$ cat config.mk
export PLATFORM = ihp-sg13g2
export DESIGN_NAME = m6502_bus_arbiter
export DESIGN_NICKNAME = d
export VERILOG_FILES = /design/src/rtl/m6502_bus_pkg.sv /design/src/rtl/m6502_bus_req_slot.sv /design/src/rtl/m6502_bus_arbiter.sv
export SDC_FILE = /design/constraint.sdc
export NUM_CORES = 1
export LEC_CHECK = 0
export ABC_AREA = 1
export BUFFER_PORTS_ARGS = -buffer_cell sg13g2_buf_4
export CAP_MARGIN = 30
export CELL_PAD_IN_SITES_DETAIL_PLACEMENT = 1
export CELL_PAD_IN_SITES_GLOBAL_PLACEMENT = 1
export CORE_MARGIN = 25
export CORE_UTILIZATION = 49
export CTS_CLUSTER_DIAMETER = 50
export DETAILED_ROUTE_END_ITERATION = 8
export GPL_TIMING_DRIVEN = 0
export PLACE_DENSITY_LB_ADDON = 0.05
export SETUP_SLACK_MARGIN = 0.1
export SLEW_MARGIN = 20
export SYNTH_ARGS = -nofsm -noshare
export SYNTH_HDL_FRONTEND = slang
export SYNTH_HIERARCHICAL = 1
export SYNTH_SLANG_ARGS = --single-unit
$ cat constraint.sdc
create_clock -name clk -period 2.7 [get_ports clk]
set_clock_uncertainty 0.1 [all_clocks]
set_input_delay 0.54 -clock clk [delete_from_list [all_inputs] [get_ports clk]]
set_output_delay 0.54 -clock clk [all_outputs]
set_load 0.01 [all_outputs]
$ cat src/rtl/m6502_bus_pkg.sv
// Shared definitions for the 6502 bus arbiter: FSM states, port IDs and the
// round-robin pick used when both request slots compete for the memory bus.
package m6502_bus_pkg;

    typedef enum logic [1:0] {
        ST_IDLE  = 2'd0,
        ST_ISSUE = 2'd1,
        ST_WAIT  = 2'd2
    } state_t;

    localparam logic PORT_CPU = 1'b0;
    localparam logic PORT_DMA = 1'b1;

    // Both pending: the port not granted last wins. Otherwise the only
    // pending port wins.
    function automatic logic rr_pick(input logic cpu_pend,
                                     input logic dma_pend,
                                     input logic last_grant);
        if (cpu_pend && dma_pend) begin
            return ~last_grant;
        end else if (cpu_pend) begin
            return PORT_CPU;
        end else begin
            return PORT_DMA;
        end
    endfunction

endpackage

$ cat src/rtl/m6502_bus_req_slot.sv
// One pending-request slot: holds address, write data, access type and a
// valid flag for a single requester until the arbiter retires it.
module m6502_bus_req_slot (
    input  logic        clk,
    input  logic        reset_n,
    input  logic        i_load,
    input  logic        i_clear,
    input  logic [15:0] i_addr,
    input  logic [7:0]  i_data,
    input  logic        i_we,
    output logic        o_valid,
    output logic [15:0] o_addr,
    output logic [7:0]  o_data,
    output logic        o_we
);

    logic        r_valid;
    logic [15:0] r_addr;
    logic [7:0]  r_data;
    logic        r_we;

    // Capture a new request, or drop the slot when its access retires.
    always_ff @(posedge clk) begin
        // NOTE: sequential state uses <= so every flop samples pre-edge values.
        if (!reset_n) begin
            // NOTE: payload is reset too; it is a handful of flops, not a RAM,
            // and a clean value keeps the bus quiet after reset.
            r_valid <= 1'b0;
            r_addr  <= 16'h0000;
            r_data  <= 8'h00;
            r_we    <= 1'b0;
        end else if (i_load) begin
            r_valid <= 1'b1;
            r_addr  <= i_addr;
            r_data  <= i_data;
            r_we    <= i_we;
        end else if (i_clear) begin
            r_valid <= 1'b0;
        end
    end

    assign o_valid = r_valid;
    assign o_addr  = r_addr;
    assign o_data  = r_data;
    assign o_we    = r_we;

endmodule

$ cat src/rtl/m6502_bus_arbiter.sv
// Two-port (CPU, DMA) arbiter in front of a single memory bus. Each port
// parks its request in a slot; a small FSM issues one access at a time,
// waits out the read latency and re-arbitrates round-robin on completion.
module m6502_bus_arbiter
    import m6502_bus_pkg::*;
#(
    parameter int RD_LATENCY = 1
) (
    input  logic        clk,
    input  logic        reset_n,
    input  logic [15:0] cpu_addr,
    input  logic [7:0]  cpu_wr_data,
    input  logic        cpu_rd_req,
    input  logic        cpu_wr_en,
    output logic [7:0]  cpu_rd_data,
    output logic        cpu_ready,
    input  logic        dma_req,
    input  logic        dma_we,
    input  logic [15:0] dma_addr,
    input  logic [7:0]  dma_wr_data,
    output logic [7:0]  dma_rd_data,
    output logic        dma_ack,
    output logic [15:0] mem_addr,
    output logic [7:0]  mem_wr_data,
    output logic        mem_rd_req,
    output logic        mem_wr_en,
    input  logic [7:0]  mem_rd_data,
    input  logic        mem_ready
);

    localparam logic [2:0] LAT_LAST = 3'(RD_LATENCY - 1);

    state_t      r_state;
    logic        r_last_grant;
    logic [2:0]  r_lat_cnt;
    logic        r_cpu_ready;
    logic        r_dma_ack;
    logic [7:0]  r_cpu_rd_data;
    logic [7:0]  r_dma_rd_data;
    logic [15:0] r_mem_addr;
    logic [7:0]  r_mem_wr_data;
    logic        r_mem_rd_req;
    logic        r_mem_wr_en;

    logic        w_cpu_cap, w_dma_cap;
    logic        w_cpu_clr, w_dma_clr;
    logic        w_cpu_valid, w_dma_valid;
    logic [15:0] w_cpu_addr_q, w_dma_addr_q;
    logic [7:0]  w_cpu_data_q, w_dma_data_q;
    logic        w_cpu_we_q, w_dma_we_q;
    logic        w_cpu_pend, w_dma_pend;
    logic [15:0] w_cpu_addr, w_dma_addr;
    logic [7:0]  w_cpu_data, w_dma_data;
    logic        w_cpu_we, w_dma_we;
    logic        w_done;
    logic        w_go;
    logic        w_go_port;
    logic [15:0] w_go_addr;
    logic [7:0]  w_go_data;
    logic        w_go_we;

    // A CPU strobe is only taken while nothing of the CPU's is outstanding;
    // DMA is held off for the ack cycle so a level request is not double-taken.
    assign w_cpu_cap = (cpu_rd_req | cpu_wr_en) & r_cpu_ready;
    assign w_dma_cap = dma_req & ~w_dma_valid & ~r_dma_ack;

    // Writes retire at acceptance, reads when the latency countdown expires.
    assign w_done    = ((r_state == ST_ISSUE) && mem_ready && r_mem_wr_en) ||
                       ((r_state == ST_WAIT) && (r_lat_cnt == 3'd0));
    assign w_cpu_clr = w_done & (r_last_grant == PORT_CPU);
    assign w_dma_clr = w_done & (r_last_grant == PORT_DMA);

    // cpu_wr_en alone decides the type, so a read+write strobe is a write.
    m6502_bus_req_slot u_cpu_slot (
        .clk     (clk),
        .reset_n (reset_n),
        .i_load  (w_cpu_cap),
        .i_clear (w_cpu_clr),
        .i_addr  (cpu_addr),
        .i_data  (cpu_wr_data),
        .i_we    (cpu_wr_en),
        .o_valid (w_cpu_valid),
        .o_addr  (w_cpu_addr_q),
        .o_data  (w_cpu_data_q),
        .o_we    (w_cpu_we_q)
    );

    m6502_bus_req_slot u_dma_slot (
        .clk     (clk),
        .reset_n (reset_n),
        .i_load  (w_dma_cap),
        .i_clear (w_dma_clr),
        .i_addr  (dma_addr),
        .i_data  (dma_wr_data),
        .i_we    (dma_we),
        .o_valid (w_dma_valid),
        .o_addr  (w_dma_addr_q),
        .o_data  (w_dma_data_q),
        .o_we    (w_dma_we_q)
    );

    // A request being captured this edge is visible to arbitration at once,
    // so a lone request is granted without an extra idle cycle.
    assign w_cpu_pend = w_cpu_valid | w_cpu_cap;
    assign w_dma_pend = w_dma_valid | w_dma_cap;
    assign w_cpu_addr = w_cpu_valid ? w_cpu_addr_q : cpu_addr;
    assign w_cpu_data = w_cpu_valid ? w_cpu_data_q : cpu_wr_data;
    assign w_cpu_we   = w_cpu_valid ? w_cpu_we_q   : cpu_wr_en;
    assign w_dma_addr = w_dma_valid ? w_dma_addr_q : dma_addr;
    assign w_dma_data = w_dma_valid ? w_dma_data_q : dma_wr_data;
    assign w_dma_we   = w_dma_valid ? w_dma_we_q   : dma_we;

    // Decide whether a new access is granted this edge, and to whom.
    always_comb begin
        // NOTE: every output gets a default first so no path infers a latch.
        w_go      = 1'b0;
        w_go_port = r_last_grant;
        if (r_state == ST_IDLE) begin
            if (w_cpu_pend || w_dma_pend) begin
                w_go      = 1'b1;
                w_go_port = rr_pick(w_cpu_pend, w_dma_pend, r_last_grant);
            end
        end else if (w_done) begin
            // The retiring port is excluded; only the other one can follow.
            if (r_last_grant == PORT_CPU) begin
                w_go      = w_dma_pend;
                w_go_port = PORT_DMA;
            end else begin
                w_go      = w_cpu_pend;
                w_go_port = PORT_CPU;
            end
        end
        w_go_addr = (w_go_port == PORT_CPU) ? w_cpu_addr : w_dma_addr;
        w_go_data = (w_go_port == PORT_CPU) ? w_cpu_data : w_dma_data;
        w_go_we   = (w_go_port == PORT_CPU) ? w_cpu_we   : w_dma_we;
    end

    // Arbiter FSM with all bus and completion outputs registered.
    always_ff @(posedge clk) begin
        if (!reset_n) begin
            r_state       <= ST_IDLE;
            r_last_grant  <= PORT_DMA;
            r_lat_cnt     <= 3'd0;
            r_cpu_ready   <= 1'b1;
            r_dma_ack     <= 1'b0;
            r_cpu_rd_data <= 8'h00;
            r_dma_rd_data <= 8'h00;
            r_mem_addr    <= 16'h0000;
            r_mem_wr_data <= 8'h00;
            r_mem_rd_req  <= 1'b0;
            r_mem_wr_en   <= 1'b0;
        end else begin
            r_dma_ack <= 1'b0;
            if (w_cpu_cap) begin
                r_cpu_ready <= 1'b0;
            end

            if (w_done) begin
                if (r_last_grant == PORT_CPU) begin
                    r_cpu_ready <= 1'b1;
                    if (r_state == ST_WAIT) begin
                        r_cpu_rd_data <= mem_rd_data;
                    end
                end else begin
                    r_dma_ack <= 1'b1;
                    if (r_state == ST_WAIT) begin
                        r_dma_rd_data <= mem_rd_data;
                    end
                end
            end

            case (r_state)
                ST_IDLE: begin
                end
                ST_ISSUE: begin
                    if (mem_ready) begin
                        r_mem_rd_req <= 1'b0;
                        r_mem_wr_en  <= 1'b0;
                        if (r_mem_wr_en) begin
                            r_state <= ST_IDLE;
                        end else begin
                            r_state   <= ST_WAIT;
                            r_lat_cnt <= LAT_LAST;
                        end
                    end
                end
                ST_WAIT: begin
                    if (r_lat_cnt == 3'd0) begin
                        r_state <= ST_IDLE;
                    end else begin
                        r_lat_cnt <= r_lat_cnt - 3'd1;
                    end
                end
                default: begin
                    r_state <= ST_IDLE;
                end
            endcase

            // A grant overrides the fall-back state chosen above.
            if (w_go) begin
                r_state       <= ST_ISSUE;
                r_last_grant  <= w_go_port;
                r_mem_addr    <= w_go_addr;
                r_mem_wr_data <= w_go_data;
                r_mem_wr_en   <= w_go_we;
                r_mem_rd_req  <= ~w_go_we;
            end
        end
    end

    assign cpu_ready   = r_cpu_ready;
    assign cpu_rd_data = r_cpu_rd_data;
    assign dma_ack     = r_dma_ack;
    assign dma_rd_data = r_dma_rd_data;
    assign mem_addr    = r_mem_addr;
    assign mem_wr_data = r_mem_wr_data;
    assign mem_rd_req  = r_mem_rd_req;
    assign mem_wr_en   = r_mem_wr_en;

endmodule

==> results.md, run 1 <==
- Min-delay src: cpu_rd_data[4]$_SDFFE_PN0P_
- Wl on Metal2: 14700 µm
- Layout Nets: 930
- Sum Neg Setup Slack: 0 ns
- CTS Sinks: 102
- Final hold violations: 0
- DP Cell Count: approximately 850
- Largest net degree at the start of global routing: 17
- Ys Warns: 5
- Residual DRC count: 0
- Final setup violation count: 0
- Max-fanout violation count: 1
- Die Y: 196 µm
- Post-route ant nets: 0
- Pwr Density: roughly 330 nW/µm²
- CTS Hold Bufs: 0
- Leak pwr: 460 nW
- Global-route wire length before repair: between 30000 and 40000 µm
- Hold Crit Class: flip-flop to flip-flop
- Metal3 WL: roughly 10000 µm
- GRT Util Overall: 9.03%
- # diodes: 0
- Yosys cell types: 27
- Total CTS buffers: 17
- Worst EP arrival: around 2.1 ns
- Share of cells above drive strength 1: approximately a third
- 1st-pass router iterations: 4
- Max frequency: 505 MHz
- GRT overflow: 0
- Fin cells: 875
- CTS tree: built
- Final worst path period need: between 1.5 and 2 ns
- Worst-case clock buffer depth: 2
- Synth-to-layout area growth: 31.9%
- Synth Register Bits: 102
- Final period util: 73.3%
- HPWL Detailed: 20400 µm
- Max cap viols: 0
- Most common cell after layout, fill and taps aside: buf_4
- Htree depth: 4
- Iteration-0 DRC Markers: around 270
- Mapped Avg Cell Area: 17.2 µm²
- RSZ-0062 raised after global routing: false
- Buf/Inv on CP: 5
- Worst setup EP type: flip-flop
- Post-CTS setup buffers: 0
- Syn Inst Count: 606
- Per-cell routed wire length: 28.9 µm
- Worst-skew pair later-pin latency: roughly 0.30 ns
- IR Drop Worst-Case VDD: 6190 µV
- Crit path max-delay family: buffers and inverters
- Io pins: between 100 and 150
- Wire length on Metal4: about 650 µm
- Core area: 20900 µm²
- Initial antenna violation count: 0
- Dominant synthesized flop cell: dfrbpq_1
- WL final: 25300 µm
- Seq/Total Area, Yosys: between 40% and 50%
- # resized after CTS: 0
- Status: complete, but fails checks
- Max stage delay cell, worst path: buf_1
- Die width: approximately 200 µm
- WP data required: 2.77 ns
- N_taps: 0
- Worst reg2reg startpoint: cpu_ready$_SDFF_PN1_
- Worst setup SP type: input pin
- Violated checks: max-fanout violations
- RePlAce Congestion: 0.537
- CP cell instances: buf_4 -> nor2_2 -> nor2_1 -> nand3b_1 -> nand3_1 -> nand2_2 -> buf_8 -> buf_1 -> buf_8 -> buf_1 -> o21ai_1 -> a21oi_1
- Number of port buffers: 106
- Total Power: ~4.5 mW
- Starting density of the core: 50.0%
- Worst-Margin Slew: 0.288 ns
- DR vias: 4835
- CP Max Fanout: 8
- Slew Limit Fails: 0
- CP startpoint: cpu_wr_en
- # fillers: 1343
- Vias in the first global route: 5278
- WS Path Type: input pin to flip-flop
- Crit path largest cell delay: roughly 0.20 ns
- Worst-path clk slew: 0.03 ns
- Slew headroom: 88.5%
- FP Rows: 38
- Die area: 38400 µm²
- Root Driver: buf_8
- Mapped Area: 10400 µm²
- Avg Vias per Cell: 5.53
- Most frequent cells in the layout: 107 x buf_4, 102 x dfrbpq_1, 102 x tiehi
==> cells by family after synthesis <==
group / count (synthesis) / share of synthesized area, %
mux: 21 / 3.65
simple gates: 254 / 25.3
other cells: 3 / 0.209
flops: 102 / 47.9
compound gates: 142 / 12.4
buf+inv: 84 / 10.6
==> state kept, by name (all words and copies together), names as in the netlist, 2 cells and up <==
register	flops
u_cpu_slot/o_addr	16
dma_rd_data	8
r_lat_cnt	3
u_dma_slot/o_addr	16
u_dma_slot/o_data	8
mem_addr	16
r_state	2
cpu_rd_data	8
mem_wr_data	8
u_cpu_slot/o_data	8
==> path summary, 6_finish.rpt <==
check,to,slack (ns),depth (start not counted)
max,mem_wr_data[0]$_SDFFE_PN0P_,0.72,12
min,cpu_rd_data[4]$_SDFFE_PN0P_,0.19,2
max reg2reg,mem_wr_data[0]$_SDFFE_PN0P_,0.80,11
min reg2reg,cpu_rd_data[4]$_SDFFE_PN0P_,0.19,2
==> area by class of cell <==
class	instances	area, µm²	area share (%)
multi-input combinational	417	4310	31.3
inverter	44	305	2.21
tie	102	740	5.38
sequential	102	5000	36.3
timing repair buffer	143	1810	13.1
clock inverter	10	54.4	0.395
buffer	40	802	5.82
clock buffer	17	749	5.44
==> metal layers <==
| metal | vias up | share of wire, % | GRT usage (%) |
|---|---|---|---|
| Metal1 | 2522 | - | - |
| Metal2 | 2245 | 58 | 24.4 |
| Metal3 | 68 | 39 | 12.8 |
| Metal4 | 0 | 2.6 | 0.228 |
| Metal5 | - | 0 | 0 |
==> where the power goes <==
| part | switching, mW | total [mW] | internal [mW] |
|---|---|---|---|
| Sequential | 0.0692 | 2.31 | 2.24 |
| Combinational | 0.442 | 0.830 | 0.388 |
| Clock | 0.464 | 1.36 | 0.898 |
==> worst register-to-register path, stage by stage (launching register included) <==
cell	delay [ns]
dfrbpq_1	0.21
inv_1	0.06
nor2_1	0.20
nand3b_1	0.14
nand3_1	0.13
nand2_2	0.09
buf_8	0.08
buf_1	0.19
buf_8	0.13
buf_1	0.20
o21ai_1	0.13
a21oi_1	0.09
==> stage by stage <==
stage          util [%]  hold WS, ns  cell area [µm²]  setup slack, ns
3_3_place_gp       60.8        0.178            12700            0.859
2_1_floorplan         -        0.170            11200             1.16
6_report           65.9        0.194            13800            0.720
4_1_cts            65.9        0.198            13800            0.746
3_5_place_dp       62.1        0.184            13000            0.449
5_1_grt            65.9        0.213            13800            0.628
==> synth_stat cells (5+ instances only) <==
library cell  number  share of area [%]
nor2_2            82                8.6
dfrbpq_1         102                 48
buf_16            10                4.3
nor2_1            33                2.3
mux2_1            21                3.7
nor2b_1           28                2.4
inv_1             38                2.0
buf_8              7                1.6
nand3_1           11               0.96
buf_2              5               0.43
nor3_1            11               0.96
buf_1             17                1.2
nor3_2            41                6.4
nand2_1           38                2.6
a21oi_1           74                6.4
o21ai_1           66                5.7
(Power assumes the default switching activity.)
==> run 2, diff against run 1 <==
Settings changed: CORE_UTILIZATION 49 to 46.
Clock period 2.7 ns to 1.9 ns, I/O delays scaled along.
==> run 2 against run 1 <==
  * The flow still finishes with violations (max-fanout violations)
  * Highest routed layer unchanged
  * Global-route usage is 0.54 points lower
  * Critical path type is now flip-flop to flip-flop
  * Die area grew 4.8%
  * Clock-buffer cell count is the same
==> results.md, run 2 (synthesis gave the netlist of run 1 again) <==
- Htree depth: 4
- # fillers: 1421
- Core area: 22100 µm²
- CTS Sinks: 102
- Leak pwr: around 540 nW
- Layout Nets: 931
- Max-fanout violation count: 1
- Violated checks: max-fanout violations
- Worst EP arrival: 1.73 ns
- Design area: 13800 µm²
- RSZ-0062 raised after global routing: false
- Setup WS pre-CTS: -0.110 ns
- RePlAce Congestion: 0.554
- CP Max Fanout: 8
- Metal2 Use GR: 22.5%
- Number of port buffers: 106
- Worst-Margin Slew: 0.309 ns
- Iteration-0 DRC Markers: 227
- WP data required: around 2.0 ns
- CTS tree: built
- GRT overflow: 0
- Hold Crit Class: input pin to flip-flop
- Worst-skew pair later-pin latency: ~0.30 ns
- Share of cells above drive strength 1: 32.6%
- Sum Neg Setup Slack: 0 ns
- N_taps: 0
- Vias in the first global route: 5119
- Most used routing layer: Metal2
- Worst setup SP type: flip-flop
- Metal4 GRT Util: 0%
- Metal3 usage: roughly an eighth
- Final worst path period need: 1.66 ns
- DR vias: approximately 4700
- Max frequency: just over 600 MHz
- Io pins: approximately 110
- Residual DRC count: 0
- DP Area: 13000 µm²
- GRT Util Overall: under 10%
- Worst-path clk slew: 0.03 ns
- Status: complete, but fails checks
- Starting density of the core: 47.3%
- CTS Hold Bufs: 0
- Slew headroom: 87.7%
- Final hold violations: 0
- Total CTS buffers: 17
- Largest net degree at the start of global routing: 17
- Final hold slack: 0.161 ns
- Global-route wire length before repair: around 37000 µm
- Die width: around 200 µm
- WL final: between 20000 and 25000 µm
- Initial antenna violation count: 0
- Die area: 40300 µm²
- HPWL Detailed: 20500 µm
- Total Power: approximately 6.4 mW
- Avg Vias per Cell: between 5 and 6
- # diodes: 0
- Post-route ant nets: 0
- IR Drop Worst-Case VDD: 12300 µV
- Slew Limit Fails: 0
- Final period util: 87.2%
- FP Rows: 39
- Most frequent cells in the layout: 107 x buf_4, 102 x dfrbpq_1, 102 x tiehi
- Pwr Density: 463 nW/µm²
- Synth-to-layout area growth: 32.2%
- 1st-pass router iterations: 4
- Per-cell routed wire length: 28.3 µm
- Worst-case clock buffer depth: 2
- Final setup violation count: 0
- Root Driver: buf_8
- Worst setup EP type: flip-flop
- Die Y: 201 µm
- WS Path Type: flip-flop to flip-flop
- Final worst slack: 0.243 ns
- Most common cell after layout, fill and taps aside: buf_4
- Max cap viols: 0
==> run 2: cell count changes in the layout (fill, tap and decap cells not counted), sizes merged <==
cell | previous run | this run
buf | 200 | 201
==> run 2: worst paths after layout <==
check / start / endpoint / slack, ns / cells after the start
min reg2reg: dma_rd_data[3]$_SDFFE_PN0P_ / dma_rd_data[3]$_SDFFE_PN0P_ / 0.19 / 2
max: r_state[0]$_SDFFE_PN0P_ / mem_wr_data[5]$_SDFFE_PN0P_ / 0.24 / 12
min: cpu_wr_data[5] / u_cpu_slot/o_data[5]$_SDFFE_PN0P_ / 0.16 / 3
max reg2reg: r_state[0]$_SDFFE_PN0P_ / mem_wr_data[5]$_SDFFE_PN0P_ / 0.24 / 12
==> run 2: per-stage QoR <==
stage                     utilization (%)  cells
after floorplan                         -    705
after global placement               57.5    811
after detailed placement             58.7    848
after CTS                            62.4    875
after global routing                 62.5    876
final                                62.5    876
==> run 2: metal layers <==
layer / vias to the layer above / wire [µm] / share of wire [%]
Metal1: 2511 / - / -
Metal2: 2111 / 14300 / 58
Metal3: 47 / 10300 / 41
Metal4: 0 / 222 / 0.90
Metal5: - / 0 / 0
==> run 2: cell type report <==
| cell class | instances | area (µm²) | area share (%) |
|---|---|---|---|
| Inverter | 44 | 307 | 2.22 |
| Clock buffer | 17 | 749 | 5.43 |
| Sequential cell | 102 | 5000 | 36.2 |
| Clock inverter | 10 | 54.4 | 0.395 |
| Timing Repair Buffer | 144 | 1820 | 13.2 |
| Multi-Input combinational cell | 417 | 4320 | 31.3 |
| Buffer | 40 | 802 | 5.81 |
| Tie cell | 102 | 740 | 5.37 |
==> run 2: power by group <==
group          switching, mW  total [mW]  internal (mW)
Combinational          0.626        1.18          0.557
Clock                  0.644        1.92           1.28
Sequential            0.0972        3.29           3.19
==> run 2: what timing repair did <==
item,in CTS,in global routing
setup buffers,0,1
pin swaps,0,3
endpoints found under the setup margin,1,30
resized for setup,1,6
==> run 2: critical path, cell delays in order, from the launching register on <==
cell      delay [ns]
dfrbpq_1        0.21
inv_1           0.05
nor2_2          0.07
nand3_1         0.15
nand2_2         0.09
nand3_1         0.08
nand2_1         0.05
buf_4           0.09
buf_2           0.14
buf_2           0.12
buf_1           0.19
o21ai_1         0.11
a21oi_1         0.07
==> run 3, diff against run 2 <==
Settings changed: RECOVER_POWER from default to 25, SLEW_MARGIN 20 to 10.
==> run 3 against run 2 <==
  * The run still ends with max-fanout violations unresolved
  * Register-to-register slack lost 0.02 ns
  * Sequential power is essentially flat
  * Critical path depth grew 1
  * Final cell count unchanged
  * Critical path type unchanged
  * Largest cell class unchanged
==> results.md, run 3 (synthesis gave the netlist of run 1 again) <==
- Status: complete, but fails checks
- Violated checks: max-fanout violations
- Largest net degree at the start of global routing: 17
- Final worst slack: 0.226 ns
- Max cap viols: 0
- IR Drop Worst-Case VDD: roughly 12000 µV
- N_taps: 0
- Max frequency: 597 MHz
- HPWL Detailed: 20500 µm
- Die area: a little over 40000 µm²
- Comb power frac: 18.0%
- CTS Hold Bufs: 0
- Pwr Density: 468 nW/µm²
- Worst-case clock buffer depth: 2
- Reg2reg end: mem_addr[2]$_SDFFE_PN0P_
- CTS Sinks: just over 100
- Max-fanout violation count: 1
- Global-route wire length before repair: 37500 µm
- Worst setup EP type: flip-flop
- Worst reg2reg startpoint: r_state[0]$_SDFFE_PN0P_
- Reg2Reg Depth: 13
- Post-route ant nets: 0
- Number of port buffers: 106
- DR vias: 4666
- RePlAce Congestion: 0.554
- Worst EP arrival: 1.75 ns
- Worst-path clk slew: approximately 0.03 ns
- # fillers: approximately 1400
- Clock Power Share: 30.3%
- Core area: 22100 µm²
- Final setup violation count: 0
- Hold Crit Class: input pin to flip-flop
- Die width: 201 µm
- CTS tree: built
- FP Rows: 39
- Min-delay src: cpu_wr_data[5]
- Final hold slack: between 0.15 and 0.2 ns
- 1st-pass router iterations: 4
- Die Y: 201 µm
- Synth-to-layout area growth: 30.0%
- Per-cell routed wire length: 28.3 µm
- Root Driver: buf_8
- Vias in the first global route: 5119
- WL final: 24800 µm
- GRT Util Overall: 8.49%
- Final hold violations: 0
- Seq pwr share: 51.7%
- WP data required: 1.97 ns
- Setup WS pre-CTS: -0.110 ns
- Final Util: 61.4%
- Total Power: 6.35 mW
- Io pins: between 100 and 150
- Share of cells above drive strength 1: between 20% and 30%
- Starting density of the core: 47.3%
- Sw Pwr: 1.36 mW
- Internal power: 4.98 mW
- Total CTS buffers: 17
- GRT overflow: 0
- Worst setup SP type: flip-flop
- Worst-skew pair later-pin latency: about 0.30 ns
- WHS Path Cells: 3
- RSZ-0062 raised after global routing: false
- Layout Nets: approximately 930
- Worst-Margin Slew: between 0.4 and 0.5 ns
- Avg Vias per Cell: 5.33
- Initial antenna violation count: 0
- Htree depth: 4
- WS Path Type: flip-flop to flip-flop
- Iteration-0 DRC Markers: 245
- Slew headroom: 83.9%
- Sink of the worst hold path: u_cpu_slot/o_data[5]$_SDFFE_PN0P_
- Most frequent cells in the layout: 102 x dfrbpq_1, 102 x tiehi, 82 x nor2_2
- Residual DRC count: 0
- Slew Limit Fails: 0
- Final period util: 88.1%
- # diodes: 0
- R2r setup slk: 0.23 ns
- Final worst path period need: 1.67 ns
- Leak pwr: 543 nW
- Net Sw Frac: around 21%
- CP Max Fanout: 8
==> run 3: changes by cell type in the layout (fill, tap and decap cells not counted), moves of 2 or more <==
cell,delta
buf_4,-26
buf_1,+21
dlygate4sd2_1,+7
buf_16,-2
==> run 3: power groups by stage <==
stage	Sequential (mW)	Clock, mW	Combinational [mW]
2_1_floorplan	3.31	0	0.681
3_3_place_gp	3.30	0	1.10
3_5_place_dp	3.31	0	1.18
4_1_cts	3.29	1.96	1.19
5_1_grt	3.30	2.03	1.25
6_report	3.28	1.93	1.14
==> run 3: timing repair <==
item,CTS,global route
setup endpoints to repair,1,30
setup buffers,0,1
resized for setup,1,6
pin swaps,0,3
==> run 3: per-layer routing <==
layer | share of wire [%] | track usage [%] | vias up | routed length [µm]
Metal2 | 58 | 22.5 | 2102 | 14300
Metal1 | - | - | 2511 | -
Metal3 | 41 | 12.5 | 53 | 10300
Metal4 | 1.0 | 0 | 0 | 253
Metal5 | 0 | 0 | - | 0
==> run 3: metrics by stage <==
| step | area (µm²) | instances | setup TNS, ns |
|---|---|---|---|
| 2_1_floorplan | 11200 | 705 | 0 |
| 3_3_place_gp | 12700 | 811 | 0 |
| 3_5_place_dp | 13000 | 848 | -1.25 |
| 4_1_cts | 13800 | 875 | 0 |
| 5_1_grt | 13600 | 876 | 0 |
| 6_report | 13600 | 876 | 0 |
==> run 3: area by class of cell <==
cell class / instances / area, µm² / area share, %
clock inverter: 10 / 54.4 / 0.401
clock buffer: 17 / 749 / 5.52
inverter: 44 / 307 / 2.26
tie: 102 / 740 / 5.46
buffer: 40 / 726 / 5.35
multi-input combinational: 417 / 4310 / 31.8
timing repair buffer: 144 / 1680 / 12.4
sequential: 102 / 5000 / 36.8
==> run 3: how the worst max path moves through the flow <==
| stage | cells past startpoint | to | from | slack (ns) |
|---|---|---|---|---|
| after global placement | 11 | mem_wr_data[7]$_SDFFE_PN0P_ | cpu_wr_en | 0.19 |
| after detailed placement | 12 | mem_addr[2]$_SDFFE_PN0P_ | cpu_wr_en | -0.11 |
| final | 13 | mem_addr[2]$_SDFFE_PN0P_ | r_state[0]$_SDFFE_PN0P_ | 0.23 |
| after floorplan | 10 | mem_addr[15]$_SDFFE_PN0P_ | cpu_wr_en | 0.52 |
| after global routing | 12 | mem_wr_data[6]$_SDFFE_PN0P_ | r_state[0]$_SDFFE_PN0P_ | 0.07 |
| after CTS | 13 | mem_addr[2]$_SDFFE_PN0P_ | r_state[0]$_SDFFE_PN0P_ | 0.12 |
==> run 3: critical path: stages (launching register included) <==
cell and delay [ns]:
dfrbpq_1 0.21, inv_1 0.05, nor2_2 0.07, nand3_1 0.14
nand2_1 0.11, nand2_2 0.08, nand3_1 0.07, nand2_2 0.08
buf_8 0.09, buf_2 0.12, buf_8 0.10, buf_2 0.12
o21ai_1 0.12, a21oi_1 0.09
